==> src/rtl/divider_processor.sv <==
`default_nettype none
// ============================================================================
// Module   : divider_processor
// Desc     : Shift-subtract divider, A:B / S -> quotient in B, remainder in A.
//            Define DIV_SIGNED_EN for two's-complement operation.
// Revision : 1.0
// ============================================================================
module divider_processor #(
    parameter int WIDTH       = 8,
    parameter int SYNC_STAGES = 2
) (
    input  logic             Clk,
    input  logic             Reset,
    input  logic             Execute,
    input  logic             LoadA,
    input  logic             LoadB,
    input  logic             LoadS,
    input  logic [WIDTH-1:0] Din,
    output logic [WIDTH-1:0] Aval,
    output logic [WIDTH-1:0] Bval,
    output logic [WIDTH-1:0] Sval,
    output logic             Busy,
    output logic             Ovf,
    output logic [6:0]       AhexL,
    output logic [6:0]       AhexU,
    output logic [6:0]       BhexL,
    output logic [6:0]       BhexU
);

    localparam int c_NBTN = 4;
    localparam int c_CW   = (WIDTH > 1) ? $clog2(WIDTH) : 1;
    localparam int c_HW   = (WIDTH > 8) ? WIDTH : 8;
    localparam logic [c_CW-1:0] c_LAST = c_CW'(WIDTH - 1);

    typedef enum logic [2:0] {
        S_IDLE = 3'd0,
        S_PREP = 3'd1,
        S_ITER = 3'd2,
        S_FIX  = 3'd3,
        S_DONE = 3'd4
    } state_t;

    // Buttons are active-low; synchronizers reset to the released level.
    logic [c_NBTN-1:0] w_btn_raw;
    logic [c_NBTN-1:0] w_btn;
    assign w_btn_raw = {LoadS, LoadB, LoadA, Execute};

    genvar gi;
    generate
        for (gi = 0; gi < c_NBTN; gi++) begin : g_sync
            logic [SYNC_STAGES-1:0] r_ff;
            if (SYNC_STAGES == 1) begin : g_one
                always_ff @(posedge Clk or negedge Reset) begin
                    if (!Reset) r_ff <= '1;
                    else        r_ff <= w_btn_raw[gi];
                end
            end else begin : g_multi
                always_ff @(posedge Clk or negedge Reset) begin
                    if (!Reset) r_ff <= '1;
                    else        r_ff <= {r_ff[SYNC_STAGES-2:0], w_btn_raw[gi]};
                end
            end
            assign w_btn[gi] = r_ff[SYNC_STAGES-1];
        end
    endgenerate

    state_t             r_state;
    logic [WIDTH-1:0]   r_a, r_b, r_s;
    logic [WIDTH-1:0]   r_rem, r_quo, r_dabs;
    logic [c_CW-1:0]    r_cnt;
    logic               r_busy, r_ovf, r_exec_d;
`ifdef DIV_SIGNED_EN
    logic               r_sn, r_sd;
`endif

    logic               w_start;
    logic [2*WIDTH-1:0] w_n_abs;
    logic [WIDTH-1:0]   w_d_abs;
    logic [WIDTH:0]     w_rs;
    logic [WIDTH-1:0]   w_diff;
    logic               w_ge;
    logic               w_range_err;
    logic [WIDTH-1:0]   w_q_fix, w_r_fix;

    assign w_start = r_exec_d & ~w_btn[0];

    always_comb begin
        w_n_abs = {r_a, r_b};
        w_d_abs = r_s;
`ifdef DIV_SIGNED_EN
        if (r_a[WIDTH-1]) w_n_abs = -{r_a, r_b};
        if (r_s[WIDTH-1]) w_d_abs = -r_s;
`endif
    end

    // Stored remainder is always < divisor, so only the shifted value needs the extra bit.
    assign w_rs   = {r_rem, r_quo[WIDTH-1]};
    assign w_ge   = (w_rs >= {1'b0, r_dabs});
    assign w_diff = w_rs[WIDTH-1:0] - r_dabs;

`ifdef DIV_SIGNED_EN
    logic w_qneg;
    assign w_qneg      = r_sn ^ r_sd;
    assign w_range_err = w_qneg ? (r_quo[WIDTH-1] & (|r_quo[WIDTH-2:0])) : r_quo[WIDTH-1];
    assign w_q_fix     = w_qneg ? -r_quo : r_quo;
    assign w_r_fix     = r_sn ? -r_rem : r_rem;
`else
    assign w_range_err = 1'b0;
    assign w_q_fix     = r_quo;
    assign w_r_fix     = r_rem;
`endif

    always_ff @(posedge Clk or negedge Reset) begin
        if (!Reset) begin
            r_state  <= S_IDLE;
            r_a      <= '0;
            r_b      <= '0;
            r_s      <= '0;
            r_rem    <= '0;
            r_quo    <= '0;
            r_dabs   <= '0;
            r_cnt    <= '0;
            r_busy   <= 1'b0;
            r_ovf    <= 1'b0;
            r_exec_d <= 1'b1;
`ifdef DIV_SIGNED_EN
            r_sn     <= 1'b0;
            r_sd     <= 1'b0;
`endif
        end else begin
            r_exec_d <= w_btn[0];
            case (r_state)
                S_IDLE: begin
                    if (!w_btn[1]) r_a <= Din;
                    if (!w_btn[2]) r_b <= Din;
                    if (!w_btn[3]) r_s <= Din;
                    if (w_start) begin
                        r_busy  <= 1'b1;
                        r_state <= S_PREP;
                    end
                end
                S_PREP: begin
`ifdef DIV_SIGNED_EN
                    r_sn <= r_a[WIDTH-1];
                    r_sd <= r_s[WIDTH-1];
`endif
                    if (w_n_abs[2*WIDTH-1:WIDTH] >= w_d_abs) begin
                        r_ovf   <= 1'b1;
                        r_busy  <= 1'b0;
                        r_state <= S_DONE;
                    end else begin
                        r_ovf   <= 1'b0;
                        r_rem   <= w_n_abs[2*WIDTH-1:WIDTH];
                        r_quo   <= w_n_abs[WIDTH-1:0];
                        r_dabs  <= w_d_abs;
                        r_cnt   <= '0;
                        r_state <= S_ITER;
                    end
                end
                S_ITER: begin
                    r_rem <= w_ge ? w_diff : w_rs[WIDTH-1:0];
                    r_quo <= {r_quo[WIDTH-2:0], w_ge};
                    if (r_cnt == c_LAST) r_state <= S_FIX;
                    else                 r_cnt   <= r_cnt + 1'b1;
                end
                S_FIX: begin
                    if (w_range_err) begin
                        r_ovf <= 1'b1;
                    end else begin
                        r_a <= w_r_fix;
                        r_b <= w_q_fix;
                    end
                    r_busy  <= 1'b0;
                    r_state <= S_DONE;
                end
                S_DONE: begin
                    if (w_btn[0]) r_state <= S_IDLE;
                end
                default: r_state <= S_IDLE;
            endcase
        end
    end

    function automatic logic [6:0] f_seg7(input logic [3:0] v);
        case (v)
            4'h0: f_seg7 = 7'b1000000;
            4'h1: f_seg7 = 7'b1111001;
            4'h2: f_seg7 = 7'b0100100;
            4'h3: f_seg7 = 7'b0110000;
            4'h4: f_seg7 = 7'b0011001;
            4'h5: f_seg7 = 7'b0010010;
            4'h6: f_seg7 = 7'b0000010;
            4'h7: f_seg7 = 7'b1111000;
            4'h8: f_seg7 = 7'b0000000;
            4'h9: f_seg7 = 7'b0010000;
            4'hA: f_seg7 = 7'b0001000;
            4'hB: f_seg7 = 7'b0000011;
            4'hC: f_seg7 = 7'b1000110;
            4'hD: f_seg7 = 7'b0100001;
            4'hE: f_seg7 = 7'b0000110;
            default: f_seg7 = 7'b0001110;
        endcase
    endfunction

    logic [c_HW-1:0] w_a_ext, w_b_ext;
    assign w_a_ext = c_HW'(r_a);
    assign w_b_ext = c_HW'(r_b);

    assign AhexL = f_seg7(w_a_ext[3:0]);
    assign AhexU = f_seg7(w_a_ext[7:4]);
    assign BhexL = f_seg7(w_b_ext[3:0]);
    assign BhexU = f_seg7(w_b_ext[7:4]);

    assign Aval = r_a;
    assign Bval = r_b;
    assign Sval = r_s;
    assign Busy = r_busy;
    assign Ovf  = r_ovf;

endmodule
`default_nettype wire

==> config.mk <==
export PLATFORM = asap7
export DESIGN_NAME = divider_processor
export DESIGN_NICKNAME = d
export VERILOG_FILES = /design/src/rtl/divider_processor.sv
export SDC_FILE = /design/constraint.sdc
export NUM_CORES = 1
export LEC_CHECK = 0
export ABC_AREA = 1
export BUFFER_PORTS_ARGS = -buffer_cell BUFx4_ASAP7_75t_R
export CORE_MARGIN = 1
export CORE_UTILIZATION = 35
export CORNER = BC
export CTS_CLUSTER_DIAMETER = 30
export DETAILED_ROUTE_END_ITERATION = 16
export GPL_ROUTABILITY_DRIVEN = 0
export PLACE_DENSITY = 0.53
export SYNTH_ARGS = -nofsm -noshare
export SYNTH_HDL_FRONTEND = slang
export SYNTH_SLANG_ARGS = --single-unit
==> constraint.sdc <==
# times in ps, capacitances in fF
create_clock -name Clk -period 200 [get_ports Clk]
set_input_delay 10 -clock Clk [delete_from_list [all_inputs] [get_ports Clk]]
set_output_delay 10 -clock Clk [all_outputs]
set_load 0.5 [all_outputs]
==> results of run 1 <==
flip-flops by register name (all words and copies together) (netlist names):
name,cells
Aval,8
Bval,8
Sval,8
g_sync.r_ff,8
r_dabs,8
r_quo,8
r_rem,8
r_cnt,3
r_state,3
Busy,1
Ovf,1
r_exec_d,1
cell families (layout without fill, tap and decap cells):
group,after synthesis,in the layout,synth area share
compound gates,180,180,0.2694
xor+xnor,19,19,0.04529
fa+ha+maj,5,5,0.01073
buf+inv,116,314,0.09873
flops,65,65,0.3627
other cells,1,65,0.0006439
simple gates,157,157,0.2125
through the flow:
stage,hold WS (ps),TNS [ps]
after CTS,1.565,-292.6
after global routing,1.063,-629.1
after floorplan,-15.79,-398.4
after detailed placement,16.29,-42.21
after global placement,16.25,-6.637
final,3.452,-321.1
final cells by class:
cell class	count	area (sq um)	share of cell area
Multi-Input combinational cell	361	37.78	0.3972
Sequential cell	65	24.64	0.2591
Timing Repair Buffer	211	20.83	0.2191
Inverter	88	4.170	0.04384
Tap cell	102	2.974	0.03127
Tie cell	65	2.843	0.02989
Clock buffer	12	1.618	0.01702
Clock inverter	3	0.2479	0.002606
routing by layer:
metal,wire length [microns],global-route usage
M2,649,0.1868
M3,791,0.1597
M4,114,0.01578
M5,58,0.02851
M6,0,0
M7,0,0
cell usage after synthesis (all sizes together):
cell / number / area share
OA21: 41 / 0.062
XNOR2: 3 / 0.0071
OA211: 2 / 0.0034
AO21: 78 / 0.10
AO32: 10 / 0.017
AND5: 1 / 0.0017
AO22: 2 / 0.0039
OR3: 2 / 0.0026
XOR2: 16 / 0.038
MAJ: 4 / 0.0077
AND4: 1 / 0.0015
AOI21: 19 / 0.033
AO221: 2 / 0.0043
OAI21: 25 / 0.043
AND2: 8 / 0.010
INV: 88 / 0.059
OR4: 1 / 0.0015
AOI22: 1 / 0.0021
NAND3: 8 / 0.019
BUF: 28 / 0.039
NAND2: 36 / 0.047
NOR2: 83 / 0.11
FA: 1 / 0.0030
TIEHI: 1 / 0.00064
AND3: 17 / 0.022
DFFASRHQN: 65 / 0.36
repair_timing:
action / CTS / global route
gates cloned: 1 / 1
setup buffers: 26 / 7
hold endpoints to repair: 58 / 0
endpoints found under the setup margin: 47 / 54
hold buffers: 28 / 0
resized for setup: 32 / 38
pin swaps: 11 / 21
report_power, final:
part	total [mW]	switching, mW	internal, mW	leakage (nW)
sequential	0.976	0.200	0.776	7.50
clock	0.406	0.190	0.216	1.55
combinational	4.16	1.92	2.24	43.7
total	5.55	2.31	3.23	52.7
path summary, 6_finish.rpt:
kind | end | slack (ps) | startpoint
worst max-delay path | r_dabs[6] | -15 | Aval[2]
worst max register to register | r_dabs[6] | -15 | Aval[2]
worst min register to register | g_sync[0].r_ff[1] | 30 | g_sync[0].r_ff[0]
min in group Clk | Sval[7] | 8 | Din[7]
worst min-delay path | g_sync[0].r_ff[1] | 3 | Reset
max in group asynchronous | r_quo[3] | 114 | Reset
worst register-to-register path, delay by kind of cell, from the launching register on:
family | cells | stage delay, ps
xor+xnor | 1 | 26
buf+inv | 2 | 42
compound gates | 3 | 43
simple gates | 3 | 39
flops | 1 | 53
==> metrics, run 1 <==
max_slew headroom=0.5241; Clock Latency Late Sink=47 ps; failing checks=negative setup slack; num ports=68; post-layout util=0.4977; CP max-delay cell=DFFASRHQNx1; Vias per Instance=about 6.3; # clock sinks=65; Vias=5,684; worst setup slack after layout=-15.17 ps; fraction of layout cells with a size suffix above 1=0.4174; # H-tree levels=3; CTS Buffer Depth=2; Crit Path Max Fanout=8; worst vdd ir=around 10 mV; number of global-route vias before repair=5,295; sequential area share after synthesis=0.3627; total CTS buffers=9; core footprint=191.1 sq um; Final Cycle Share=1.076; Fill cells=~1,100; first-pass GRT wire length=approximately 2600 microns; n_diodes=0; worst slew pin tran=between 150 and 200 ps; max-slew violations=0; required time worst endpoint=about 230 ps; DR iter-0 viols=roughly 120; Leak=about 53 nW; Hold Path Class=input pin to async pin; Yosys warning count=1; final cell count without fillers=between 900 and 1,000; # rows=a little over 50; clock-pin slew on the worst setup and hold paths=~17 ps; Max Cap Violations=0; WS Path Type=flop to flop; placed cells=830; Clock Skews=approximately 2.4 ps; drt total wl=~1600 microns; most common cell after layout, fill and taps aside=BUFx3; final net count=roughly 820; area of placed instances=around 86 sq um; Max Freq=approximately 4600 MHz; Mapped Cells=approximately 540; TritonCTS clock tree=done; CP endpoint kind=flop; synthesized area=67.93 sq um; DRC errors left=0; Crit path arrival time=249 ps; #FFs+latches synth=65; Die Ht=between 15 and 20 microns; status=finished, violations left; number of I/O port buffers=67; Synth-to-Final Area Change=40.01%; Routed Antenna Nets=0; Die X=between 15 and 20 microns; die area=approximately 250 sq um; Pwr Density=approximately 58,000 mW/mm^2; CP startpoint kind=flop; WP buf/inv=2; final hold vios=0; Cell variety after synth=35; CP peak stage delay=53 ps; initial core utilization=0.3555; largest net degree at the start of global routing=between 40 and 50; RSZ-0062 raised after global routing=true; Critical Path Stages=9; average instance area after synthesis=about 0.13 sq um; all-layer global routing usage=0.08007; sequence of cells on the critical path=BUFx3, XNOR2x2, NAND3x1, OAI21x1, AOI21x1, NAND2x2, BUFx6f, NAND2x1, OA21x2; Design Area, Final=95.11 sq um; WL/cell=around 1.8 microns; DRT Pass-1 Iters=4; pre-CTS setup slack=-3.537 ps; Power Total=approximately 5.5 mW; most frequent cells in the layout=BUFx3, AO21x1, INVx1, NOR2x1; clk root buf=BUFx4; total global routing overflow=0; HPWL Detailed=roughly 1200 microns; family with the most delay on the worst path=flip-flops; worst reg-to-reg path cell count=9; crit path time final=215.2 ps; Setup Viol. Count Final=35
Power figures use the tool's default switching activity.
==> run 2: changes to the inputs <==
PLACE_DENSITY = 0.51   (was 0.53)
TNS_END_PERCENT = 10   (was default)
clock period = 260 ps   (was 200 ps; I/O delays follow)
==> metrics, run 2 (synthesis gave the netlist of run 1 again) <==
post-CTS setup buffers=0; family with the most delay on the worst path=compound AO/OA/AOI/OAI gates; CP peak stage delay=approximately 59 ps; final hold vios=0; first-pass GRT wire length=around 2400 microns; worst vdd ir=between 8 and 9 mV; Leak=41.19 nW; Setup Viol. Count Final=0; total CTS buffers=9; Crit path arrival time=about 230 ps; Worst Setup SP=Bval[2]; total global routing overflow=0; DR iter-0 viols=67; n_diodes=0; most common cell after layout, fill and taps aside=NOR2x1; all-layer global routing usage=0.07482; Die X=15.93 microns; max-slew violations=0; Synth-to-Final Area Change=22.00%; clk root buf=BUFx4; DRT Pass-1 Iters=3; RSZ-0062 raised after global routing=false; # clock sinks=65; most frequent cells in the layout=NOR2x1, INVx1, BUFx4, AO21x1; setup TNS=0 ps; Crit Path Max Fanout=10; initial core utilization=0.3555; Clock Skews=approximately 2.5 ps; Max Freq=~4100 MHz; Die Ht=15.93 microns; pre-CTS setup slack=about 36 ps; final net count=711; fraction of layout cells with a size suffix above 1=0.2939; WP buf/inv=2; worst reg-to-reg path cell count=9; Final Cycle Share=0.9430; CP endpoint kind=primary output; # H-tree levels=3; M3 wire len=711 microns; drt total wl=about 1500 microns; num ports=just under 70; CP startpoint kind=flop; WS Path Type=flop to primary output; CP endpoint=BhexL[3]; Critical Path Stages=5; DRT M2 WL=roughly 660 microns; worst setup slack after layout=roughly 15 ps; Post-CTS Resized=0; Routed Antenna Nets=0; CTS Buffer Depth=2; die area=~250 sq um; HPWL Detailed=1176 microns; Vias=around 5,100; DRC errors left=0; TritonCTS clock tree=done; max_slew headroom=0.5704; WL M4=roughly 100 microns; Worst R2R End=r_cnt[0]; crit path time final=about 250 ps; core footprint=~190 sq um; Pwr Density=approximately 43,000 mW/mm^2; flop-to-flop setup slack=~31 ps; # hold bufs at CTS=21; Vias per Instance=between 6 and 7; required time worst endpoint=around 250 ps; largest net degree at the start of global routing=64; sequence of cells on the critical path=INVx1, AO21x1, OA211x2, AO221x1, BUFx4; Max Cap Violations=0; post-layout util=0.4337; status=finished, final reports clean; number of I/O port buffers=67; Hold Path Class=input pin to flop; RR Startpoint=Aval[2]; WL/cell=about 1.9 microns; CP max-delay cell=DFFASRHQNx1; number of global-route vias before repair=approximately 4,700; Clock Latency Late Sink=roughly 47 ps; # rows=51; worst slew pin tran=137.5 ps; clock-pin slew on the worst setup and hold paths=approximately 17 ps
-- run 2: tightest hold or removal path: stages --
cell and delay, ps:
BUFx4 16, INVx1 11, NOR2x1 10, AO21x1 13
-- run 2: area by class of cell --
| class | instances | area [sq um] |
|---|---|---|
| fill | 1041 | 108.2 |
| multi-input combinational | 361 | 36.54 |
| sequential | 65 | 24.64 |
| timing repair buffer | 106 | 10.05 |
| inverter | 88 | 4.039 |
| tap | 102 | 2.974 |
| tie | 65 | 2.843 |
| clock buffer | 13 | 1.516 |
| clock inverter | 3 | 0.2770 |
-- run 2: power breakdown --
group	internal [mW]	switching, mW
logic	1.25	1.20
registers	0.597	0.240
clock network	0.147	0.148
-- run 2: through the flow --
step | instance area, sq um | instances | power (mW) | hold slack (ps)
final | 82.87 | 803 | 3.586 | 2.300
after global routing | 82.87 | 803 | 3.737 | 0.3479
after floorplan | 70.73 | 607 | 2.753 | -12.79
after CTS | 82.80 | 802 | 3.608 | 0.03511
after global placement | 79.48 | 765 | 3.294 | 19.36
after detailed placement | 79.48 | 765 | 3.305 | 19.30
-- run 2: worst min-delay path by stage --
stage,startpoint,endpoint,slack [ps],cells after the start
global placement,LoadB,g_sync[2].r_ff[0],19,1
global route,Din[2],Sval[2],0.3,4
finish,Din[2],Sval[2],2,4
CTS,Reset,r_dabs[7],0.04,2
detailed placement,Execute,g_sync[0].r_ff[0],19,1
floorplan,Reset,g_sync[0].r_ff[0],-13,0
-- run 2: metal layers --
metal,track usage,share of wire,vias to the layer above
M7,0,0,-
M6,0,0,0
M5,0.02343,0.033,0
M4,0.01830,0.068,50
M3,0.1414,0.47,236
M2,0.1835,0.43,2832
M1,-,-,1999
==> run 3: changes to the inputs <==
GPL_TIMING_DRIVEN = 0   (was default)
RECOVER_POWER = 50   (was default)
==> metrics, run 3 (synthesis gave the netlist of run 1 again) <==
status=finished, final reports clean; internal cell power=~2.0 mW; crit path time final=between 200 and 250 ps; first-pass GRT wire length=2419 microns; final net count=726; Clock Power Share=0.082; required time worst endpoint=around 300 ps; Comb pwr share=0.706; CP peak stage delay=roughly 40 ps; Clock Skews=between 3 and 4 ps; sw frac=0.4456; NetSw=between 1.5 and 2 mW; Vias per Instance=6.278; max-slew violations=0; CTS Buffer Depth=2; max_slew headroom=0.07177; total CTS buffers=9; Die Ht=about 16 microns; Leak=between 40 and 50 nW; CP startpoint kind=flop; Max Freq=around 4000 MHz; Design Area, Final=approximately 84 sq um; post-CTS setup buffers=0; Setup Viol. Count Final=0; Seq pwr share=0.212; CP max-delay cell=DFFASRHQNx1; clk root buf=BUFx4; Clock Latency Late Sink=48 ps; total global routing overflow=0; area of placed instances=80.54 sq um; initial core utilization=0.3555; Max Cap Violations=0; WL/cell=around 1.9 microns; final hold vios=0; RSZ-0062 raised after global routing=false; Synth-to-Final Area Change=23.74%; largest net degree at the start of global routing=64; TritonCTS clock tree=done; most frequent cells in the layout=NOR2x1, INVx1, BUFx4, AO21x1; worst vdd ir=between 6 and 7 mV; Pwr Density=roughly 43,000 mW/mm^2; worst slew pin tran=297.0 ps; DRT Pass-1 Iters=4; WS Path Type=flop to flop; die area=about 250 sq um; HPWL Detailed=1184 microns; core footprint=approximately 190 sq um; all-layer global routing usage=0.07609; # rows=51; Crit Path Max Fanout=10; placed cells=776; Vias=5,135; setup TNS=0 ps; Power Total=3.627 mW; DR iter-0 viols=43; number of global-route vias before repair=~4,800; sequence of cells on the critical path=BUFx2, INVx4, NAND2x1, OA21x2, OAI21x1, AOI21x1, NAND2x2, BUFx6f, NAND2x1, OA21x2; number of I/O port buffers=67; # H-tree levels=3; Routed Antenna Nets=0; drt total wl=about 1500 microns; clock-pin slew on the worst setup and hold paths=between 15 and 20 ps; Crit path arrival time=roughly 280 ps; Hold Path Class=input pin to flop; # clock sinks=65; DRC errors left=0; Final Cycle Share=0.9605; fraction of layout cells with a size suffix above 1=0.3101; most common cell after layout, fill and taps aside=NOR2x1; num ports=between 60 and 70; CP endpoint kind=flop; Die X=about 16 microns; n_diodes=0; flop-to-flop setup slack=10 ps; final cell count without fillers=between 800 and 900
[run 3: changes by cell type in the layout (fill, tap and decap cells not counted), sizes merged]
cell / delta
BUF: +13
INV: +2
[run 3: metrics by stage]
step	setup WS [ps]	utilization	hold WS (ps)
CTS	7.669	0.4395	1.525
detailed placement	10.84	0.4215	19.32
finish	10.27	0.4398	3.743
global route	2.716	0.4398	0.4661
floorplan	37.26	-	-12.79
global placement	13.02	0.4215	19.27
[run 3: power groups by stage]
stage / logic, mW / clock network (mW) / registers [mW]
final: 2.56 / 0.296 / 0.770
after detailed placement: 2.57 / 0 / 0.782
after global routing: 2.69 / 0.314 / 0.783
after floorplan: 2.00 / 0 / 0.755
after global placement: 2.56 / 0 / 0.780
after CTS: 2.59 / 0.302 / 0.771
[run 3: layout make-up]
class                   count  area [sq um]
plain buffers              28         2.522
clock buffers              11         1.327
clock inverters             5        0.4520
fillers                  1044         107.0
inverters                  88         4.053
multi-input cells         361         36.54
flip-flops and latches     65         24.64
well taps                 102         2.974
tie cells                  65         2.843
repair buffers             93         8.704
[run 3: critical path, delay by kind of cell (launching register included)]
family                 cells  cell delay, ps
and+or+nand+nor            3              45
buffers and inverters      3              64
DFF                        1              40
AOI/OAI and AO/OA          4              82
[run 3: path summary, 6_finish.rpt]
kind,from,to,cells after the start
setup / recovery,Aval[3],r_dabs[5],10
hold / removal,LoadS,g_sync[3].r_ff[0],4
min in group asynchronous,Reset,Ovf,3
hold reg to reg,g_sync[0].r_ff[0],g_sync[0].r_ff[1],1
setup reg to reg,Aval[3],r_dabs[5],10
max in group asynchronous,Reset,g_sync[2].r_ff[0],3
[run 3: metal layers]
layer / track usage / wire length (microns)
M4: 0.01799 / 83
M5: 0.02359 / 53
M6: 0 / 0
M2: 0.1860 / 663
M3: 0.1450 / 720
M7: 0 / 0
[run 3: timing repair]
item                                    in CTS  in global routing
endpoints found under the setup margin       0                  2
hold buffers                                23                  3
hold endpoints to repair                    68                  3
gates resized for setup                      0                  1
